[src/rtl/fp_exp_align.sv]
`default_nettype none
// ============================================================================
//  Module      : fp_exp_align
//  Description : Pre-add exponent alignment for two IEEE-754 binary32
//                operands. Orders the pair so the larger exponent comes
//                first, then right-shifts the smaller significand (with its
//                hidden bit) STEP bits per cycle until both share the larger
//                exponent. valid/ready handshakes on both sides.
//
//  Parameters  : STEP      - bits shifted per SHIFT cycle (1, 2, 4 or 8)
//                FLUSH_LIM - exponent difference at/above which the smaller
//                            significand is flushed to zero in one step
//
//  Ports       : clk, rst_n            - clock (rising), async active-low reset
//                in_valid/in_ready     - input handshake for A/B
//                A, B                  - binary32 operands
//                out_valid/out_ready   - output handshake
//                out_a                 - larger-exponent operand, unchanged
//                out_b                 - aligned smaller operand
//                swapped               - out_a came from B
//                out_exc               - an operand has exponent 0xFF
//                out_grs               - guard/round/sticky of the shift
//
//  Build macro : FP_EXP_ALIGN_GRS_EN - enables guard/round/sticky tracking;
//                when undefined out_grs is tied to zero.
//
//  Revision    : 1.0 - initial release
// ============================================================================
module fp_exp_align #(
    parameter int STEP      = 1,
    parameter int FLUSH_LIM = 25
) (
    input  logic        clk,
    input  logic        rst_n,
    input  logic        in_valid,
    output logic        in_ready,
    input  logic [31:0] A,
    input  logic [31:0] B,
    output logic        out_valid,
    input  logic        out_ready,
    output logic [31:0] out_a,
    output logic [31:0] out_b,
    output logic        swapped,
    output logic        out_exc,
    output logic [2:0]  out_grs
);

    localparam logic [1:0] S_IDLE  = 2'd0;
    localparam logic [1:0] S_SHIFT = 2'd1;
    localparam logic [1:0] S_DONE  = 2'd2;

    localparam logic [7:0] c_step      = 8'(STEP);
    localparam logic [7:0] c_flush_lim = 8'(FLUSH_LIM);

    logic [1:0]  r_state;
    logic [1:0]  w_state_nxt;

    logic [31:0] r_out_a;
    logic        r_sign_s;
    logic [7:0]  r_exp_b;
    logic [23:0] r_sig_s;
    logic [7:0]  r_diff;
    logic        r_swapped;
    logic        r_exc;

    // ------------------------------------------------------------------
    // Operand ordering and classification (evaluated on the live inputs)
    // ------------------------------------------------------------------
    logic        w_accept;
    logic        w_a_ge;
    logic [31:0] w_lg;
    logic [31:0] w_sm;
    logic [7:0]  w_exp_l;
    logic [7:0]  w_exp_s;
    logic [7:0]  w_diff;
    logic        w_exc;
    logic        w_flush;
    logic        w_direct;
    logic [23:0] w_sig_in;

    assign w_accept = in_valid && in_ready;
    assign w_a_ge   = (A[30:23] >= B[30:23]);          // tie keeps A first
    assign w_lg     = w_a_ge ? A : B;
    assign w_sm     = w_a_ge ? B : A;
    assign w_exp_l  = w_lg[30:23];
    assign w_exp_s  = w_sm[30:23];
    assign w_diff   = w_exp_l - w_exp_s;
    assign w_exc    = (A[30:23] == 8'hFF) || (B[30:23] == 8'hFF);
    assign w_flush  = (w_diff >= c_flush_lim);
    assign w_direct = w_exc || w_flush || (w_diff == 8'd0);
    assign w_sig_in = {(w_exp_s != 8'd0), w_sm[22:0]};  // denormals carry no hidden 1

    // Per-cycle shift amount: never overshoot the remaining difference
    logic [7:0]  w_amt;
    logic [7:0]  w_diff_nxt;
    logic [23:0] w_sig_sh;

    assign w_amt      = (r_diff < c_step) ? r_diff : c_step;
    assign w_diff_nxt = r_diff - w_amt;

    // ------------------------------------------------------------------
    // FSM: state register
    // ------------------------------------------------------------------
    always_ff @(posedge clk or negedge rst_n) begin
        if (!rst_n) begin
            r_state <= S_IDLE;
        end else begin
            r_state <= w_state_nxt;
        end
    end

    // ------------------------------------------------------------------
    // FSM: next-state logic
    // ------------------------------------------------------------------
    always_comb begin
        w_state_nxt = r_state;
        case (r_state)
            S_IDLE:  if (in_valid)                w_state_nxt = w_direct ? S_DONE : S_SHIFT;
            S_SHIFT: if (w_diff_nxt == 8'd0)      w_state_nxt = S_DONE;
            S_DONE:  if (out_ready)               w_state_nxt = S_IDLE;
            default:                              w_state_nxt = S_IDLE;
        endcase
    end

    // ------------------------------------------------------------------
    // FSM: outputs
    // ------------------------------------------------------------------
    always_comb begin
        in_ready  = (r_state == S_IDLE);
        out_valid = (r_state == S_DONE);
    end

    // ------------------------------------------------------------------
    // Datapath registers
    // ------------------------------------------------------------------
    always_ff @(posedge clk or negedge rst_n) begin
        if (!rst_n) begin
            r_out_a   <= 32'd0;
            r_sign_s  <= 1'b0;
            r_exp_b   <= 8'd0;
            r_sig_s   <= 24'd0;
            r_diff    <= 8'd0;
            r_swapped <= 1'b0;
            r_exc     <= 1'b0;
        end else if (w_accept) begin
            r_out_a   <= w_lg;
            r_sign_s  <= w_sm[31];
            // Exceptional pairs pass the smaller operand through untouched,
            // so it keeps its own exponent instead of adopting the larger one.
            r_exp_b   <= w_exc ? w_exp_s : w_exp_l;
            r_sig_s   <= (!w_exc && w_flush) ? 24'd0 : w_sig_in;
            r_diff    <= w_diff;
            r_swapped <= !w_a_ge;
            r_exc     <= w_exc;
        end else if (r_state == S_SHIFT) begin
            r_sig_s   <= w_sig_sh;
            r_diff    <= w_diff_nxt;
        end
    end

`ifdef FP_EXP_ALIGN_GRS_EN
    // Guard and round ride below the significand as two extra LSBs; every
    // bit that falls off the bottom of that 26-bit window joins sticky.
    logic [2:0]  r_grs;
    logic [25:0] w_ext;
    logic [25:0] w_ext_sh;
    logic [25:0] w_lost_mask;

    assign w_ext       = {r_sig_s, r_grs[2:1]};
    assign w_ext_sh    = w_ext >> w_amt;
    assign w_lost_mask = (26'd1 << w_amt) - 26'd1;
    assign w_sig_sh    = w_ext_sh[25:2];

    always_ff @(posedge clk or negedge rst_n) begin
        if (!rst_n) begin
            r_grs <= 3'b000;
        end else if (w_accept) begin
            r_grs <= (!w_exc && w_flush) ? {2'b00, |w_sig_in} : 3'b000;
        end else if (r_state == S_SHIFT) begin
            r_grs <= {w_ext_sh[1:0], r_grs[0] | (|(w_ext & w_lost_mask))};
        end
    end

    assign out_grs = r_grs;
`else
    assign w_sig_sh = r_sig_s >> w_amt;
    assign out_grs  = 3'b000;
`endif

    assign out_a   = r_out_a;
    assign out_b   = {r_sign_s, r_exp_b, r_sig_s[22:0]};  // hidden bit dropped
    assign swapped = r_swapped;
    assign out_exc = r_exc;

endmodule
`default_nettype wire

[config.mk]
export PLATFORM = ihp-sg13g2
export DESIGN_NAME = fp_exp_align
export DESIGN_NICKNAME = d
export VERILOG_FILES = /design/src/rtl/fp_exp_align.sv
export SDC_FILE = /design/constraint.sdc
export NUM_CORES = 1
export LEC_CHECK = 0
export ABC_CLOCK_PERIOD_IN_PS = 6500
export BUFFER_PORTS_ARGS = -buffer_cell sg13g2_buf_2
export CORE_UTILIZATION = 60
export CTS_CLUSTER_SIZE = 6
export DETAILED_ROUTE_END_ITERATION = 6
export PLACE_DENSITY = 0.95
export SYNTH_ARGS = -nofsm -noshare
export SYNTH_HDL_FRONTEND = slang
export SYNTH_SLANG_ARGS = --single-unit
[constraint.sdc]
create_clock -name clk -period 6.5 [get_ports clk]
set_clock_uncertainty 0.15 [all_clocks]
set_input_delay 1.3 -clock clk [delete_from_list [all_inputs] [get_ports clk]]
set_output_delay 1.3 -clock clk [all_outputs]
set_load 0.02 [all_outputs]
[ihp-sg13g2_excerpts/config.mk]
# From ihp-sg13g2/config.mk (excerpt)
# The design's config.mk overrides what is set with ?=.
export DONT_USE_CELLS += \
sg13g2_lgcp_1 \
sg13g2_sighold \
sg13g2_slgcp_1 \
sg13g2_dfrbp_2
export CORE_MARGIN ?= 17.5
export PLACE_DENSITY ?= 0.65
export MIN_ROUTING_LAYER    ?= Metal2
export MAX_ROUTING_LAYER    ?= Metal5
[ihp-sg13g2_excerpts/tech.lef]
# From ihp-sg13g2/lef/sg13g2_tech.lef (excerpt)
LAYER Metal1
  TYPE ROUTING ;
  DIRECTION HORIZONTAL ;
  PITCH 0.42 ;
  WIDTH 0.16 ;
END Metal1
LAYER Metal2
  TYPE ROUTING ;
  DIRECTION VERTICAL ;
  PITCH 0.48 ;
  WIDTH 0.20 ;
END Metal2
LAYER Metal3
  TYPE ROUTING ;
  DIRECTION HORIZONTAL ;
  PITCH 0.42 ;
  WIDTH 0.20 ;
END Metal3
LAYER Metal4
  TYPE ROUTING ;
  DIRECTION VERTICAL ;
  PITCH 0.48 ;
  WIDTH 0.20 ;
END Metal4
LAYER Metal5
  TYPE ROUTING ;
  DIRECTION HORIZONTAL ;
  PITCH 0.42 ;
  WIDTH 0.20 ;
END Metal5
# From ihp-sg13g2/lef/sg13g2_stdcell.lef (excerpt)
SITE CoreSite
  CLASS CORE ;
  SIZE 0.48 BY 3.78 ;
END CoreSite
[ihp-sg13g2_excerpts/setRC.tcl]
# From ihp-sg13g2/setRC.tcl (excerpt)
# kohm/um and pF/um, for estimates until the routed wires are extracted.
set_layer_rc -layer Metal2 -resistance 2.53519E-03 -capacitance 1.69121E-04
set_layer_rc -layer Metal3 -resistance 1.54329E-03 -capacitance 1.82832E-04
set_layer_rc -layer Metal4 -resistance 6.31424E-04 -capacitance 1.66454E-04
set_layer_rc -layer Metal5 -resistance 6.84051E-04 -capacitance 8.57431E-05
set_wire_rc -signal -resistance 2.07259E-03 -capacitance 1.73072E-04
set_wire_rc -clock -resistance 2.48603E-03 -capacitance 1.44812E-04
[ihp-sg13g2_excerpts/cells.lib]
/* An excerpt, not the whole library; the values are those that the flow read. Cells: for some kinds
   of gate, the type with the most total area after synthesis (run 1). Some cells of the worst setup
   path after layout (run 1) are included. Delay tables are given for some arcs of that path. Where
   several tables fit an arc's edges, the slowest sets its delay; tables that set no delay on this
   path are left out. Other cells, attributes and tables are omitted. */
/* ihp-sg13g2/lib/sg13g2_stdcell_typ_1p20V_25C.lib */
library (sg13g2_stdcell_typ_1p20V_25C) {
  delay_model : table_lookup;
  capacitive_load_unit (1,pf);
  leakage_power_unit : "1pW";
  time_unit : "1ns";
  voltage_unit : "1V";
  nom_temperature : 25;
  nom_voltage : 1.2;
  operating_conditions (sg13g2_stdcell_typ_1p20V_25C) {
    process : 1;
    temperature : 25;
    voltage : 1.2;
  }
  lu_table_template (TIMING_DELAY_7x7ds1) {
    variable_1 : input_net_transition;
    variable_2 : total_output_net_capacitance;
  }
  cell (sg13g2_a221oi_1) {
    area : 14.5152;
    pin (Y) {
      direction : "output";
      function : "!((A1*A2)+(B1*B2)+C1)";
      timing () {
        related_pin : "B1";
        timing_sense : negative_unate;
        timing_type : combinational;
        when : "(A1 * !A2 * B2 * !C1)";
        cell_rise (TIMING_DELAY_7x7ds1) {
          index_1 ("0.0186, 0.0966, 0.174, 0.3294, 0.6408, 1.263, 2.5074");
          index_2 ("0.001, 0.0234, 0.039, 0.0648, 0.108, 0.18, 0.3");
          values ( \
            "0.0954356, 0.296232, 0.433787, 0.660945, 1.04095, 1.67418, 2.72955", \
            "0.122105, 0.32595, 0.464102, 0.691878, 1.0722, 1.70558, 2.76193", \
            "0.141586, 0.351917, 0.490416, 0.718543, 1.0994, 1.73289, 2.78956", \
            "0.169938, 0.40228, 0.54362, 0.772564, 1.15366, 1.78748, 2.84372", \
            "0.207464, 0.48954, 0.64349, 0.881386, 1.26593, 1.90095, 2.95675", \
            "0.254606, 0.618826, 0.801697, 1.06937, 1.4767, 2.12261, 3.17955", \
            "0.323366, 0.80188, 1.03714, 1.36095, 1.83484, 2.5348, 3.6255" \
          );
        }
      }
    }
    pin (A1) {
      direction : "input";
      capacitance : 0.00296655;
    }
    pin (A2) {
      direction : "input";
      capacitance : 0.00300247;
    }
    pin (B1) {
      direction : "input";
      capacitance : 0.00292453;
    }
    pin (B2) {
      direction : "input";
      capacitance : 0.00302059;
    }
    pin (C1) {
      direction : "input";
      capacitance : 0.0028559;
    }
  }
  cell (sg13g2_dfrbpq_1) {
    area : 48.9888;
    cell_leakage_power : 510.516;
    pin (Q) {
      direction : "output";
      function : "IQ";
    }
    pin (CLK) {
      direction : "input";
      capacitance : 0.00276968;
    }
    pin (D) {
      direction : "input";
      capacitance : 0.00141962;
    }
    pin (RESET_B) {
      direction : "input";
      capacitance : 0.00508666;
    }
    ff (IQ,IQN) {
      clear : "RESET_B'";
      clocked_on : "CLK";
      next_state : "D";
    }
  }
  cell (sg13g2_mux2_1) {
    area : 18.144;
    cell_leakage_power : 246.339;
    pin (X) {
      direction : "output";
      function : "(!S*A0)+(S*A1)";
    }
    pin (A0) {
      direction : "input";
      capacitance : 0.00278055;
    }
    pin (A1) {
      direction : "input";
      capacitance : 0.00288461;
    }
    pin (S) {
      direction : "input";
      capacitance : 0.00505031;
    }
  }
  cell (sg13g2_nand2_1) {
    area : 7.2576;
    cell_leakage_power : 81.2456;
    pin (Y) {
      direction : "output";
      function : "!(A*B)";
      timing () {
        related_pin : "A";
        timing_sense : negative_unate;
        timing_type : combinational;
        cell_rise (TIMING_DELAY_7x7ds1) {
          index_1 ("0.0186, 0.0966, 0.174, 0.3294, 0.6408, 1.263, 2.5074");
          index_2 ("0.001, 0.0234, 0.039, 0.0648, 0.108, 0.18, 0.3");
          values ( \
            "0.022718, 0.0868603, 0.130096, 0.20142, 0.320847, 0.520133, 0.85146", \
            "0.0437056, 0.129513, 0.174291, 0.246105, 0.365471, 0.565524, 0.89649", \
            "0.0541793, 0.163308, 0.213434, 0.287968, 0.407899, 0.606988, 0.938816", \
            "0.0673349, 0.215685, 0.278617, 0.36541, 0.493274, 0.695091, 1.0268", \
            "0.0822709, 0.29173, 0.37664, 0.49014, 0.644312, 0.865312, 1.20561", \
            "0.0964593, 0.388683, 0.511224, 0.665425, 0.871485, 1.1448, 1.53076", \
            "0.10454, 0.507495, 0.681373, 0.905076, 1.19194, 1.56387, 2.05647" \
          );
        }
      }
    }
    pin (A) {
      direction : "input";
      capacitance : 0.00288593;
    }
    pin (B) {
      direction : "input";
      capacitance : 0.00297812;
    }
  }
  cell (sg13g2_o21ai_1) {
    area : 9.072;
    cell_leakage_power : 126.64;
    pin (Y) {
      direction : "output";
      function : "!((A1+A2)*B1)";
    }
    pin (A1) {
      direction : "input";
      capacitance : 0.00337155;
    }
    pin (A2) {
      direction : "input";
      capacitance : 0.0033406;
    }
    pin (B1) {
      direction : "input";
      capacitance : 0.00320963;
    }
  }
}
Word level (Yosys, flattened, before mapping). Cells that the tools add are included.

Flip-flop bits (word level): 77. Output and inout port bits: 71. Word-level logic and storage cells: 48.

Add/sub/neg operators: 2. Order comparisons: 3. Equal/unequal tests: 7. Shifts and indexed selects: 1. Multiplexer cells: 14. Reduce and logical (&&, ||, !) cells: 13.

Operator list (number): $mux 24 (3); $mux 32 (2); $mux 8 (4); $shr 24x8->24 (1); $eq 8x8->1 const B (2); $logic_not 8->1 (2); $sub 8x8->8 (2); $ge 8x5->1 const B (1); $ge 8x8->1 (1); $lt 8x1->1 const B (1); $mux 2 (4); $reduce_bool 8->1 (1); $pmux 2 s3 (1); $ne 2x2->1 const B (2); $logic_or 1x1->1 (3); $reduce_and 3->1 (1); $eq 2x1->1 const B (1); $eq 2x2->1 const B (1); $logic_and 1x1->1 (2); $logic_not 1->1 (2); $logic_not 2->1 (1); $ne 2x1->1 const B (1); $reduce_bool 2->1 (1).

Depth between registers and ports, before layout. Gate-level depths: netlist (run 1).

Word-level depth: 9. Gate-level depth with buffers: 15. Gate-level depth less buffers: 9.

Worst setup path after synthesis (run 1). No wires, ideal clock.

Path type: input to register. Start: in A[25]. End: reg r_sig_s[20]. Setup time: 0.120 ns. Arrival: 2.846 ns. Setup slack: 3.383 ns. Stages on the path: 14. Path buffers: 5. Path through: buf_8 nor2b_2 buf_2 a221oi_1 a22oi_1 buf_4 a22oi_1 buf_4 mux2_1 xnor2_1 a221oi_1 a21oi_2 buf_8 nor2_2.

Cells in the longest elaborated chain, start to end: 7. Elaborated cells on any way between the ends: 11. Those cells by class: add/sub: 1; order compare: 2; eq/ne: 1; mux: 4; reduce/logical: 3.

Ends and longest elaborated chain: from (decl) (line 37) `input logic [31:0] A,`; $ge 8x8->1 (line 82) `assign w_a_ge = (A[30:23] >= B[30:23]);`; $mux 32 (on tied branches) (line 83, 84); $sub 8x8->8 (line 87) `assign w_diff = w_exp_l - w_exp_s;`; $ge 8x5->1 (line 89) `assign w_flush = (w_diff >= c_flush_lim);`; $logic_and 1x1->1 (line 151) `r_sig_s <= (!w_exc && w_flush) ? 24'd0 : w_sig_in;`; $mux 24 * (line 151); $mux 24 * (line 145) `end else if (w_accept) begin`; to (signal assigned) (line 151); to (signal assigned) (line 156) `r_sig_s <= w_sig_sh;`; to (decl) (line 61) `logic [23:0] r_sig_s;`.

Every way passes the cells marked *; elsewhere a longest branch is shown, timed or not. A chain may end at the register's enable or synchronous reset.

Worst setup path after layout (run 1).
Start: in A[26]. End: reg r_sig_s[7].

The elaborated chain is that of the path after synthesis.

The excerpt's cells in the synthesized netlist (run 1).
Cells by type: dfrbpq_1 (number 77, area 3772.1 um^2); mux2_1 (number 78, area 1415.2 um^2); nand2_1 (number 88, area 638.7 um^2); o21ai_1 (number 60, area 544.3 um^2); a221oi_1 (number 13, area 188.7 um^2); types not in the excerpt (29) (number 295, area 2853.4 um^2); all cells (number 611, area 9412.5 um^2).

Cell delays on the worst setup path of the routed design (run 1). Loads are pin plus wire capacitance. Wire resistance can move a delay away from a plain table lookup.

Path type: input to register. Input arrival: 1.3000 ns.

Arc by arc: buf_2 (arc A -> X, transitions fall -> fall, wire delay to the input 0.0000 ns, input slew 0.0001 ns, load capacitance 0.0235 pF, cell delay 0.0822 ns); buf_1 (arc A -> X, transitions fall -> fall, wire delay to the input 0.0003 ns, input slew 0.0472 ns, load capacitance 0.0245 pF, cell delay 0.1228 ns); nand2b_1 (arc A_N -> Y, transitions fall -> fall, wire delay to the input 0.0001 ns, input slew 0.0821 ns, load capacitance 0.0311 pF, cell delay 0.2167 ns); nand2_1 (arc A -> Y, transitions fall -> rise, wire delay to the input 0.0004 ns, input slew 0.1862 ns, load capacitance 0.0115 pF, cell delay 0.1078 ns); a22oi_1 (arc B1 -> Y, transitions rise -> fall, wire delay to the input 0.0001 ns, input slew 0.0854 ns, load capacitance 0.0260 pF, cell delay 0.1751 ns); a22oi_1 (arc B1 -> Y, transitions fall -> rise, wire delay to the input 0.0003 ns, input slew 0.1831 ns, load capacitance 0.0329 pF, cell delay 0.3189 ns); mux2_1 (arc S -> X, transitions rise -> fall, wire delay to the input 0.0004 ns, input slew 0.3088 ns, load capacitance 0.0074 pF, cell delay 0.2386 ns); xnor2_1 (arc B -> Y, transitions fall -> fall, wire delay to the input 0.0001 ns, input slew 0.0468 ns, load capacitance 0.0080 pF, cell delay 0.1122 ns); a221oi_1 (arc B1 -> Y, transitions fall -> rise, wire delay to the input 0.0000 ns, input slew 0.0685 ns, load capacitance 0.0117 pF, cell delay 0.2097 ns); a21oi_2 (arc A1 -> Y, transitions rise -> fall, wire delay to the input 0.0001 ns, input slew 0.2080 ns, load capacitance 0.0118 pF, cell delay 0.1186 ns); buf_1 (arc A -> X, transitions fall -> fall, wire delay to the input 0.0001 ns, input slew 0.0814 ns, load capacitance 0.0457 pF, cell delay 0.1849 ns); buf_1 (arc A -> X, transitions fall -> fall, wire delay to the input 0.0009 ns, input slew 0.1463 ns, load capacitance 0.0496 pF, cell delay 0.2141 ns); nor2_2 (arc A -> Y, transitions fall -> rise, wire delay to the input 0.0006 ns, input slew 0.1584 ns, load capacitance 0.0050 pF, cell delay 0.0871 ns).

Arrival: 3.4920 ns. Required time: 6.5603 ns. Setup slack: 3.0684 ns.

==> key figures, run 1 <==
Setup path
  • Crit. path cell count: 13
  • Arr. time, crit path: 3.49 ns
  • WP buf/inv: 4
  • Crit-path cells: buf_2 > buf_1 > nand2b_1 > nand2_1 > a22oi_1 > a22oi_1 > mux2_1 > xnor2_1 > a221oi_1 > a21oi_2 > buf_1 > buf_1 > nor2_2
  • Top cell by count, worst path: buf_1
  • Crit-path leading delay family: compound AO/OA/AOI/OAI gates
  • Worst r2r path cells: 9
  • Crit-path slowest cell: a22oi_1
  • WS Path Type: in2reg
  • Maximum fanout along the worst path: 8
  • Worst setup SP type: primary input
  • Crit end category: register
  • CP Data Required Time: 6.56 ns
  • Slowest cell delay on critical path: 0.32 ns

Place
  • DP Cell Count: 721
  • Dpl ws: 2.787 ns
  • Global placer's final weighted congestion: 0.5295
  • Detailed Place HPWL: 17.70 mm
  • PortBufs: 135

STA
  • Slack of the critical path: 3.068 ns
  • Hold Vio Cnt, Final: 0
  • Fmax: 291.4 MHz
  • Min Clock Period, post-route: 3.432 ns
  • Setup TNS: 0 ns
  • Min Hold Slack: 0.1341 ns
  • Worst Max-Slew Pin Slew: 0.3160 ns
  • RSZ-0062 raised after global routing: no
  • Max-slew violation count: 0
  • Tcrit/Tclk final: 0.5279
  • Max-slew headroom: 0.8740
  • Final setup vio count: 0
  • Max-fanout violation count: 1

Clock tree
  • CTS max path bufs: 2
  • Clock root cell: buf_4
  • Clock sinks: 77
  • Htree depth: 4
  • Setup Fix Bufs, Post-CTS: 0
  • CTS clk-pin slew, worst paths: 0.03 ns
  • Hold_buf cts: 0
  • Inserted Clock Buffers: 17
  • Clk Latency, worst-skew pair: 0.33 ns
  • TritonCTS clock tree: done
  • Post-CTS Resized: 0

Layout
  • Fraction of layout instances using a drive strength above 1: 0.2402
  • Net count, final: 808
  • Area growth syn-to-layout: 13.42%
  • Ant. Diodes: 0
  • Non-filler instance count after layout: 741
  • Fillers: 655
  • Reg area: 3772 um^2
  • Area of the multi-input gates: 4786 um^2

Detailed routing
  • Post-route ant nets: 0
  • DR vias/cell: 6.897
  • 1st-pass router iterations: 4
  • Initial detailed-routing violation count: 458
  • DRC Markers: 0
  • Drt wl/cell: 30.55 um
  • Routed wire length: 22.64 mm
  • Detailed-route via count: 5,111

Floorplan
  • Die X-Extent: 160.3 um
  • Chip height: 160.3 um
  • Tap Cells: 0
  • Initial Util: 0.6236
  • I/O pin count: 139
  • # rows: 32
  • Core area: 15,100 um^2
  • Die area: 25,680 um^2

Pwr
  • Max rail drop VDD: 0.003284 V
  • Final Power: 2.225 mW
  • Leak: 358.2 nW
  • Pwr dens: 208.4 nW/um^2

Yosys
  • Mapped Area: 9413 um^2
  • Synth top area share: 0.4008
  • Post-synth top area cell: dfrbpq_1
  • Top cells by area, synth: dfrbpq_1, mux2_1, nand2_1
  • Synth Register Bits: 77
  • Post-synth cell types: 34
  • Post-Synthesis Cells: 611
  • Top_reg_cell synth: dfrbpq_1
  • Syn Area/Cell: 15.41 um^2
  • Synth top cells by count: nand2_1, mux2_1, dfrbpq_1, o21ai_1, buf_1
  • Most numerous cell in the Yosys netlist: nand2_1
  • YS warnings: 1
  • Register area share after synthesis: 0.4008

GRT
  • Initial antenna violation count: 0
  • Grt total ovfl: 0
  • Number of global-route vias before repair: 4,867
  • Gr usage total: 0.1173
  • Largest net degree at the start of global routing: 17
  • First-pass GRT wire length: 34.57 mm

Run status
  • Status: finished, violations left
  • Failing checks: fanout limit

Flow run
  • Max Cap Violations: 0

Hold path
  • Hold Crit Class: reg2reg
  • Hold depth: 2
-- flip-flops by register name, indices dropped and copies added (netlist names) --
name / count
r_sig_s: 24
r_diff: 8
r_exp_b: 8
out_a: 32
swapped: 1
r_state: 2
r_sign_s: 1
out_exc: 1
-- where the power goes --
part / internal, mW / total, mW / switching, mW
sequential: 0.960 / 1.07 / 0.106
clock: 0.187 / 0.316 / 0.129
combinational: 0.363 / 0.843 / 0.480
total: 1.51 / 2.23 / 0.715
-- cell families after synthesis --
group,after synthesis,synth area share
AND/OR/NAND/NOR,235,0.2155
AO/OA/AOI/OAI,117,0.1287
buffers and inverters,94,0.09002
multiplexers,78,0.1504
flip-flops,77,0.4008
XOR/XNOR,9,0.01388
other,1,0.0007711
-- final timing paths --
check                      startpoint         end  slack [ns]
min in group asynchronous       rst_n   out_a[15]        1.05
max in group asynchronous       rst_n  r_sig_s[7]        4.43
setup / recovery                A[26]  r_sig_s[7]        3.07
setup reg to reg            r_diff[0]  r_sig_s[6]        4.23
hold reg to reg             out_a[23]   out_a[23]        0.13
hold / removal              out_a[23]   out_a[23]        0.13
-- stage by stage --
step,util,instance area (um^2)
after global placement,0.6802,10270
after floorplan,-,9428
after detailed placement,0.6802,10270
final,0.7072,10680
after CTS,0.7072,10680
after global routing,0.7072,10680
-- worst register-to-register path, stage delays in order (launching register included) --
cell and delay [ns]:
dfrbpq_1 0.23, nor3_1 0.22, nor2b_1 0.23, a21oi_1 0.25, buf_1 0.23, buf_1 0.20, buf_1 0.22, mux2_1 0.18
o21ai_1 0.17, nor2_2 0.06
-- routing by layer --
metal | GRT usage | routed length (um)
Metal2 | 0.3088 | 11160
Metal3 | 0.1672 | 9424
Metal4 | 0.01164 | 2052
Metal5 | 0 | 0
-- cells in the final DEF (no fill, tap or decap), types with 3 or more instances in the layout --
cell type,instances
buf_2,135
nand2_1,88
mux2_1,78
dfrbpq_1,77
o21ai_1,60
buf_1,54
nor2_1,31
nand3_1,29
nor2_2,20
a22oi_1,17
inv_1,16
buf_8,16
a21oi_1,14
a221oi_1,13
a21o_1,12
nand2b_1,12
nand4_1,8
nor3_1,8
and2_1,7
nor2b_1,7
or2_1,7
nor4_1,7
xnor2_1,6
nor2b_2,3
xor2_1,3
tielo,3
-- layout make-up --
cell class	instances	area share
multi-input cells	439	0.4483
flip-flops and latches	77	0.3533
repair buffers	189	0.1514
clock buffers	17	0.03671
inverters	13	0.006628
tie cells	3	0.002039
clock inverters	3	0.001530
No activity file was read; power rests on OpenSTA's default activity.
==> inputs of run 2 (changes only) <==
ABC_CLOCK_PERIOD_IN_PS = 3500   (was 6500)
CORE_UTILIZATION = 56   (was 60)
PLACE_DENSITY = 0.9   (was 0.95)
clock period = 3.5 ns   (was 6.5 ns; I/O delays follow)
==> run 2 against run 1 <==
Net effect: the flow still finishes with violations (fanout limit); global-route usage decreased by 1.4 points; clock power increased by 84%; utilization decreased by 4.3 points; setup slack got worse by 2.4 ns; cell count increased by 0.27%; wire length decreased by 7.9%; sequential share of layout area decreased by 0.054 points; register-to-register slack got worse by 2.8 ns; die area increased by 5.6%; via count decreased by 6.2%; critical path depth decreased by 2; first-iteration DRC count decreased by 11%; critical endpoint is now out_a[5].
==> key figures, run 2 (synthesis results as in run 1) <==
Run status
  • Failing checks: fanout limit
  • Status: finished, violations left

Floorplan
  • # rows: 33 (+3.1%)
  • Tap Cells: 0 (unchanged)
  • I/O pin count: 139 (unchanged)
  • Core area: 16,110 um^2 (+6.7%)
  • Chip height: 164.7 um (+2.7%)
  • Die area: 27,110 um^2 (+5.6%)
  • Initial Util: 0.5844 (-0.03913)
  • Die X-Extent: 164.7 um (+2.7%)

GRT
  • Gr usage total: 0.1036 (-0.01368)
  • First-pass GRT wire length: 32.11 mm (-7.1%)
  • Grt total ovfl: 0 (unchanged)
  • Number of global-route vias before repair: 4,622 (-5.0%)
  • Largest net degree at the start of global routing: 17 (unchanged)
  • Initial antenna violation count: 0 (unchanged)

Setup path
  • R2r setup slk: 1.44 ns (-2.79 ns)
  • Arr. time, crit path: 2.85 ns (-0.64 ns)
  • Crit-path cells: buf_2 > nand2b_2 > a221oi_1 > a22oi_1 > a22oi_1 > buf_1 > buf_1 > buf_1 > buf_1 > mux2_1 > mux2_1
  • CP endpoint: out_a[5]
  • Slowest cell delay on critical path: 0.24 ns (-0.08 ns)
  • Crit. path cell count: 11 (-2)
  • WS Path Type: in2reg
  • Reg2reg start: r_diff[0]
  • Top cell by count, worst path: buf_1
  • Crit end category: register
  • CP Data Required Time: 3.56 ns (-3.00 ns)
  • Crit-path leading delay family: buffers and inverters
  • Worst flop-to-flop path endpoint: r_sig_s[10]
  • Crit-path slowest cell: buf_1
  • Maximum fanout along the worst path: 8 (unchanged)
  • Worst setup SP type: primary input
  • Worst r2r path cells: 8 (-1)
  • WP buf/inv: 5 (+1)
  • Crit. Startpoint: A[23]

Clock tree
  • Setup Fix Bufs, Post-CTS: 0 (unchanged)
  • Htree depth: 4 (unchanged)
  • Inserted Clock Buffers: 17 (unchanged)
  • Clk Latency, worst-skew pair: 0.33 ns (about the same)
  • Clock sinks: 77 (unchanged)
  • CTS clk-pin slew, worst paths: 0.04 ns (about the same)
  • CTS max path bufs: 2 (unchanged)
  • Clock root cell: buf_4
  • TritonCTS clock tree: done
  • Post-CTS Resized: 0 (unchanged)
  • Hold_buf cts: 0 (unchanged)

Pwr
  • Max rail drop VDD: 0.007114 V (+120%)
  • Sw power: 1.269 mW (+77%)
  • Internal power: 2.806 mW (+86%)
  • Power share of the combinational group: 0.377 (-0.002)
  • Sw Share: 0.3113 (-0.009976)
  • Clk pwr share: 0.142 (about the same)
  • Pwr dens: 381.1 nW/um^2 (+83%)
  • Register share of total power: 0.481 (+0.002)
  • Leak: 417.4 nW (+17%)
  • Final Power: 4.075 mW (+83%)

Place
  • Global placer's final weighted congestion: 0.4886 (-7.7%)
  • PortBufs: 135 (unchanged)
  • DP Cell Count: 723 (+0.28%)
  • Dpl cell area: 10,280 um^2 (+0.16%)
  • Detailed Place HPWL: 16.61 mm (-6.1%)

Detailed routing
  • Initial detailed-routing violation count: 406 (-11%)
  • Post-route ant nets: 0 (unchanged)
  • 1st-pass router iterations: 5 (+1)
  • DR vias/cell: 6.454 (-6.4%)
  • Drt wl/cell: 28.05 um (-8.2%)
  • Routed wire length: 20.84 mm (-7.9%)
  • Detailed-route via count: 4,795 (-6.2%)
  • DRC Markers: 0 (unchanged)

Layout
  • Most frequent cells in the layout: buf_2, nand2_1, mux2_1
  • Max FFs per register: 32 (unchanged)
  • Design area: 10,690 um^2 (+0.15%)
  • Fillers: 751 (+15%)
  • Most common cell after layout, fill and taps aside: buf_2
  • Net count, final: 810 (+0.25%)
  • Area of the multi-input gates: 4786 um^2 (unchanged)
  • Fraction of layout instances using a drive strength above 1: 0.2409 (+0.0006993)
  • Reg area: 3772 um^2 (unchanged)
  • Area growth syn-to-layout: 13.59%
  • Ant. Diodes: 0 (unchanged)
  • Non-filler instance count after layout: 743 (+0.27%)

Hold path
  • Hold Crit Class: reg2reg
  • Hold depth: 2 (unchanged)

STA
  • Hold Vio Cnt, Final: 0 (unchanged)
  • Final setup vio count: 0 (unchanged)
  • Worst Max-Slew Pin Slew: 0.4579 ns (+0.1419 ns)
  • Fmax: 358.8 MHz
  • Max-slew headroom: 0.8174 (-0.05659)
  • Setup TNS: 0 ns (unchanged)
  • Tcrit/Tclk final: 0.7963
  • Min Clock Period, post-route: 2.787 ns
  • RSZ-0062 raised after global routing: no
  • Max-fanout violation count: 1 (unchanged)
  • Max-slew violation count: 0 (unchanged)

Flow run
  • Max Cap Violations: 0 (unchanged)
## run 2: changes by cell type in the layout (fill, tap and decap cells not counted)
cell,before,now
buf_2,135,136
buf_1,54,55
## run 2: how the worst min path moves through the flow
stage,from,end
global route,out_a[26],out_a[26]
CTS,out_a[26],out_a[26]
floorplan,r_diff[7],r_diff[7]
detailed placement,out_a[26],out_a[26]
global placement,out_a[25],out_a[25]
finish,out_a[26],out_a[26]
## run 2: final cells by class
cell class | instances | area share
clock inverters | 3 | 0.001527
flip-flops and latches | 77 | 0.3528
multi-input cells | 439 | 0.4476
inverters | 13 | 0.006618
repair buffers | 191 | 0.1527
clock buffers | 17 | 0.03665
tie cells | 3 | 0.002036
## run 2: per-stage QoR
step / worst slack [ns] / utilization / hold WS (ns)
floorplan: 0.9833 / - / 0.1440
global placement: 0.5628 / 0.6385 / 0.1227
detailed placement: 0.3854 / 0.6385 / 0.1251
CTS: 0.7379 / 0.6639 / 0.1369
global route: 0.5517 / 0.6639 / 0.1463
finish: 0.7128 / 0.6639 / 0.1349
## run 2: routing by layer
metal	global-route usage	part of all wire	wire length, um
Metal5	0	0.00029	6
Metal4	0.001859	0.044	914
Metal3	0.1446	0.41	8642
Metal2	0.2834	0.54	11280
## run 2: power groups by stage
stage / logic, mW / clock network [mW] / registers (mW)
floorplan: 0.957 / 0 / 2.04
global placement: 1.47 / 0 / 1.95
finish: 1.53 / 0.581 / 1.96
global route: 1.67 / 0.623 / 2.00
CTS: 1.54 / 0.588 / 1.96
detailed placement: 1.52 / 0 / 1.96
## run 2: worst register-to-register path, stage by stage, from the launching register on
cell,delay (ns)
dfrbpq_1,0.22
nor3_1,0.20
nor2b_1,0.25
a21oi_1,0.35
buf_1,0.24
buf_1,0.18
mux2_1,0.15
o21ai_1,0.14
nor2_2,0.06
==> inputs of run 3 (changes only) <==
ABC_CLOCK_PERIOD_IN_PS = 2330   (was 3500)
CORE_UTILIZATION = 50   (was 56)
PLACE_DENSITY = 0.85   (was 0.9)
clock period = 2.33 ns   (was 3.5 ns; I/O delays follow)
==> run 3 against run 2 <==
Net effect: the flow still finishes with violations (fanout limit); sequential power up 50%; hold slack better by 0.00089 ns; global-route usage down 0.67 points; setup slack worse by 0.52 ns; first-iteration DRC count down 14%; utilization down 5.7 points; critical path depth unchanged; cell area up 2.7%; count of clock-buffer cells in the layout unchanged; cell count up 4.8%; register-to-register slack worse by 0.95 ns; critical path type unchanged.
==> key figures, run 3 (synthesis results as in run 1) <==
Layout
  • Ant. Diodes: 0 (unchanged)
  • Most common cell after layout, fill and taps aside: buf_2
  • Non-filler instance count after layout: 779 (+4.8%)
  • Area growth syn-to-layout: 16.69%
  • Net count, final: 846 (+4.4%)
  • Design area: 10,980 um^2 (+2.7%)
  • Max FFs per register: 32 (unchanged)
  • Most frequent cells in the layout: buf_2, nand2_1, buf_1
  • Fillers: 940 (+25%)
  • Fin util: 0.6069 (-0.05693)
  • Fraction of layout instances using a drive strength above 1: 0.2439 (+0.002987)

Setup path
  • CP Data Required Time: 2.39 ns (-1.17 ns)
  • Arr. time, crit path: 2.20 ns (-0.65 ns)
  • Crit-path slowest cell: mux2_1
  • Worst setup SP type: primary input
  • Maximum fanout along the worst path: 7 (-1)
  • Worst r2r path cells: 7 (-1)
  • Slowest cell delay on critical path: 0.22 ns (-0.02 ns)
  • Crit end category: register
  • R2r setup slk: 0.49 ns (-0.95 ns)
  • Reg2reg start: r_diff[0]
  • Worst flop-to-flop path endpoint: r_sig_s[4]
  • WS Path Type: in2reg
  • Crit-path cells: buf_2 > nand2b_2 > a221oi_1 > a22oi_1 > a22oi_1 > mux2_1 > xnor2_1 > a221oi_1 > a21oi_2 > buf_2 > nor2_2

Clock tree
  • Setup Fix Bufs, Post-CTS: 0 (unchanged)
  • CTS max path bufs: 2 (unchanged)
  • TritonCTS clock tree: done
  • Hold_buf cts: 0 (unchanged)
  • CTS clk-pin slew, worst paths: 0.03 ns (about the same)
  • Post-CTS Resized: 0 (unchanged)
  • Clk Latency, worst-skew pair: 0.34 ns (about the same)
  • Htree depth: 4 (unchanged)
  • Clock sinks: 77 (unchanged)
  • Clock root cell: buf_4
  • Inserted Clock Buffers: 17 (unchanged)

Detailed routing
  • DRC Markers: 0 (unchanged)
  • Wire length on Metal2: 11.22 mm (-0.50%)
  • Post-route ant nets: 0 (unchanged)
  • DR top layer: Metal4
  • Initial detailed-routing violation count: 350 (-14%)
  • 1st-pass router iterations: 4 (-1)
  • DR vias/cell: 6.397 (-0.88%)
  • Metal3 WL: 9.297 mm (+7.6%)
  • Total length of routed Metal4 wires: 1.027 mm (+12%)
  • Detailed-route via count: 4,983 (+3.9%)
  • Routed wire length: 21.55 mm (+3.4%)
  • Drt wl/cell: 27.66 um (-1.4%)

STA
  • Slack of the critical path: 0.1914 ns (-0.5214 ns)
  • Max-slew violation count: 0 (unchanged)
  • Max-slew headroom: 0.8554 (+0.03797)
  • Setup TNS: 0 ns (unchanged)
  • Hold Vio Cnt, Final: 0 (unchanged)
  • Tcrit/Tclk final: 0.9178
  • Fmax: 467.6 MHz
  • RSZ-0062 raised after global routing: no
  • Min Hold Slack: 0.1358 ns (+0.0008920 ns)
  • Min Clock Period, post-route: 2.139 ns
  • Max-fanout violation count: 1 (unchanged)
  • Worst Max-Slew Pin Slew: 0.3627 ns (-0.09521 ns)
  • Final setup vio count: 0 (unchanged)

Floorplan
  • Die X-Extent: 172.2 um (+4.6%)
  • # rows: 35 (+6.1%)
  • Tap Cells: 0 (unchanged)
  • I/O pin count: 139 (unchanged)
  • Core area: 18,100 um^2 (+12%)
  • Initial Util: 0.5201 (-0.06433)
  • Die area: 29,660 um^2 (+9.4%)
  • Chip height: 172.2 um (+4.6%)

Run status
  • Status: finished, violations left
  • Failing checks: fanout limit

Flow run
  • Max Cap Violations: 0 (unchanged)

GRT
  • Largest net degree at the start of global routing: 17 (unchanged)
  • First-pass GRT wire length: 32.98 mm (+2.7%)
  • Gr usage total: 0.09688 (-0.006694)
  • Initial antenna violation count: 0 (unchanged)
  • Grt total ovfl: 0 (unchanged)
  • Number of global-route vias before repair: 4,942 (+6.9%)

Pwr
  • Max rail drop VDD: 0.006692 V (-5.9%)
  • Pwr dens: 559.6 nW/um^2 (+47%)
  • Leak: 518.7 nW (+24%)
  • Final Power: 6.147 mW (+51%)

Place
  • PortBufs: 135 (unchanged)
  • Dpl ws: -0.1043 ns (-0.4897 ns)
  • DP Cell Count: 759 (+5.0%)
  • Dpl cell area: 10,580 um^2 (+2.8%)
  • Detailed Place HPWL: 17.67 mm (+6.4%)
  • Global placer's final weighted congestion: 0.4891 (+0.10%)

Hold path
  • Hold depth: 2 (unchanged)
  • Hold worst-path end: out_a[23]
  • Hold Crit Class: reg2reg
  • Min-delay src: out_a[23]
## run 3: cell types whose count changed in the layout (fill, tap and decap cells not counted), sizes merged
cell,change
buf,+36
## run 3: how the worst max path moves through the flow
stage,cells past startpoint,from,slack [ns],endpoint
floorplan,14,A[25],0.05,r_sig_s[20]
global placement,11,A[27],0.001,r_sig_s[5]
detailed placement,11,A[23],-0.10,r_sig_s[9]
CTS,11,A[23],0.23,r_sig_s[9]
global route,11,A[23],0.07,r_sig_s[9]
finish,11,A[23],0.19,r_sig_s[9]
## run 3: power by group
part	internal [mW]	switching, mW
Clock	0.521	0.347
Sequential	2.68	0.265
Combinational	1.04	1.29
Total	4.24	1.90
## run 3: worst max-delay path: cells and delay by family
family | cells | cell delay (ns)
AO/OA/AOI/OAI | 5 | 0.94
XOR/XNOR | 1 | 0.12
multiplexers | 1 | 0.22
buffers and inverters | 2 | 0.26
AND/OR/NAND/NOR | 2 | 0.21
## run 3: layout make-up
class,instances,area (um^2),area share
clock buffer,17,391.9,0.03568
clock inverter,3,16.33,0.001487
inverter,13,70.76,0.006442
multi-input combinational,439,4786,0.4357
sequential,77,3772,0.3434
tie,3,21.77,0.001982
timing repair buffer,227,1925,0.1753
## run 3: routing by layer
metal	GRT usage	vias up
Metal1	-	2482
Metal4	0.0007669	0
Metal2	0.2543	2290
Metal3	0.1443	211
Metal5	0	-
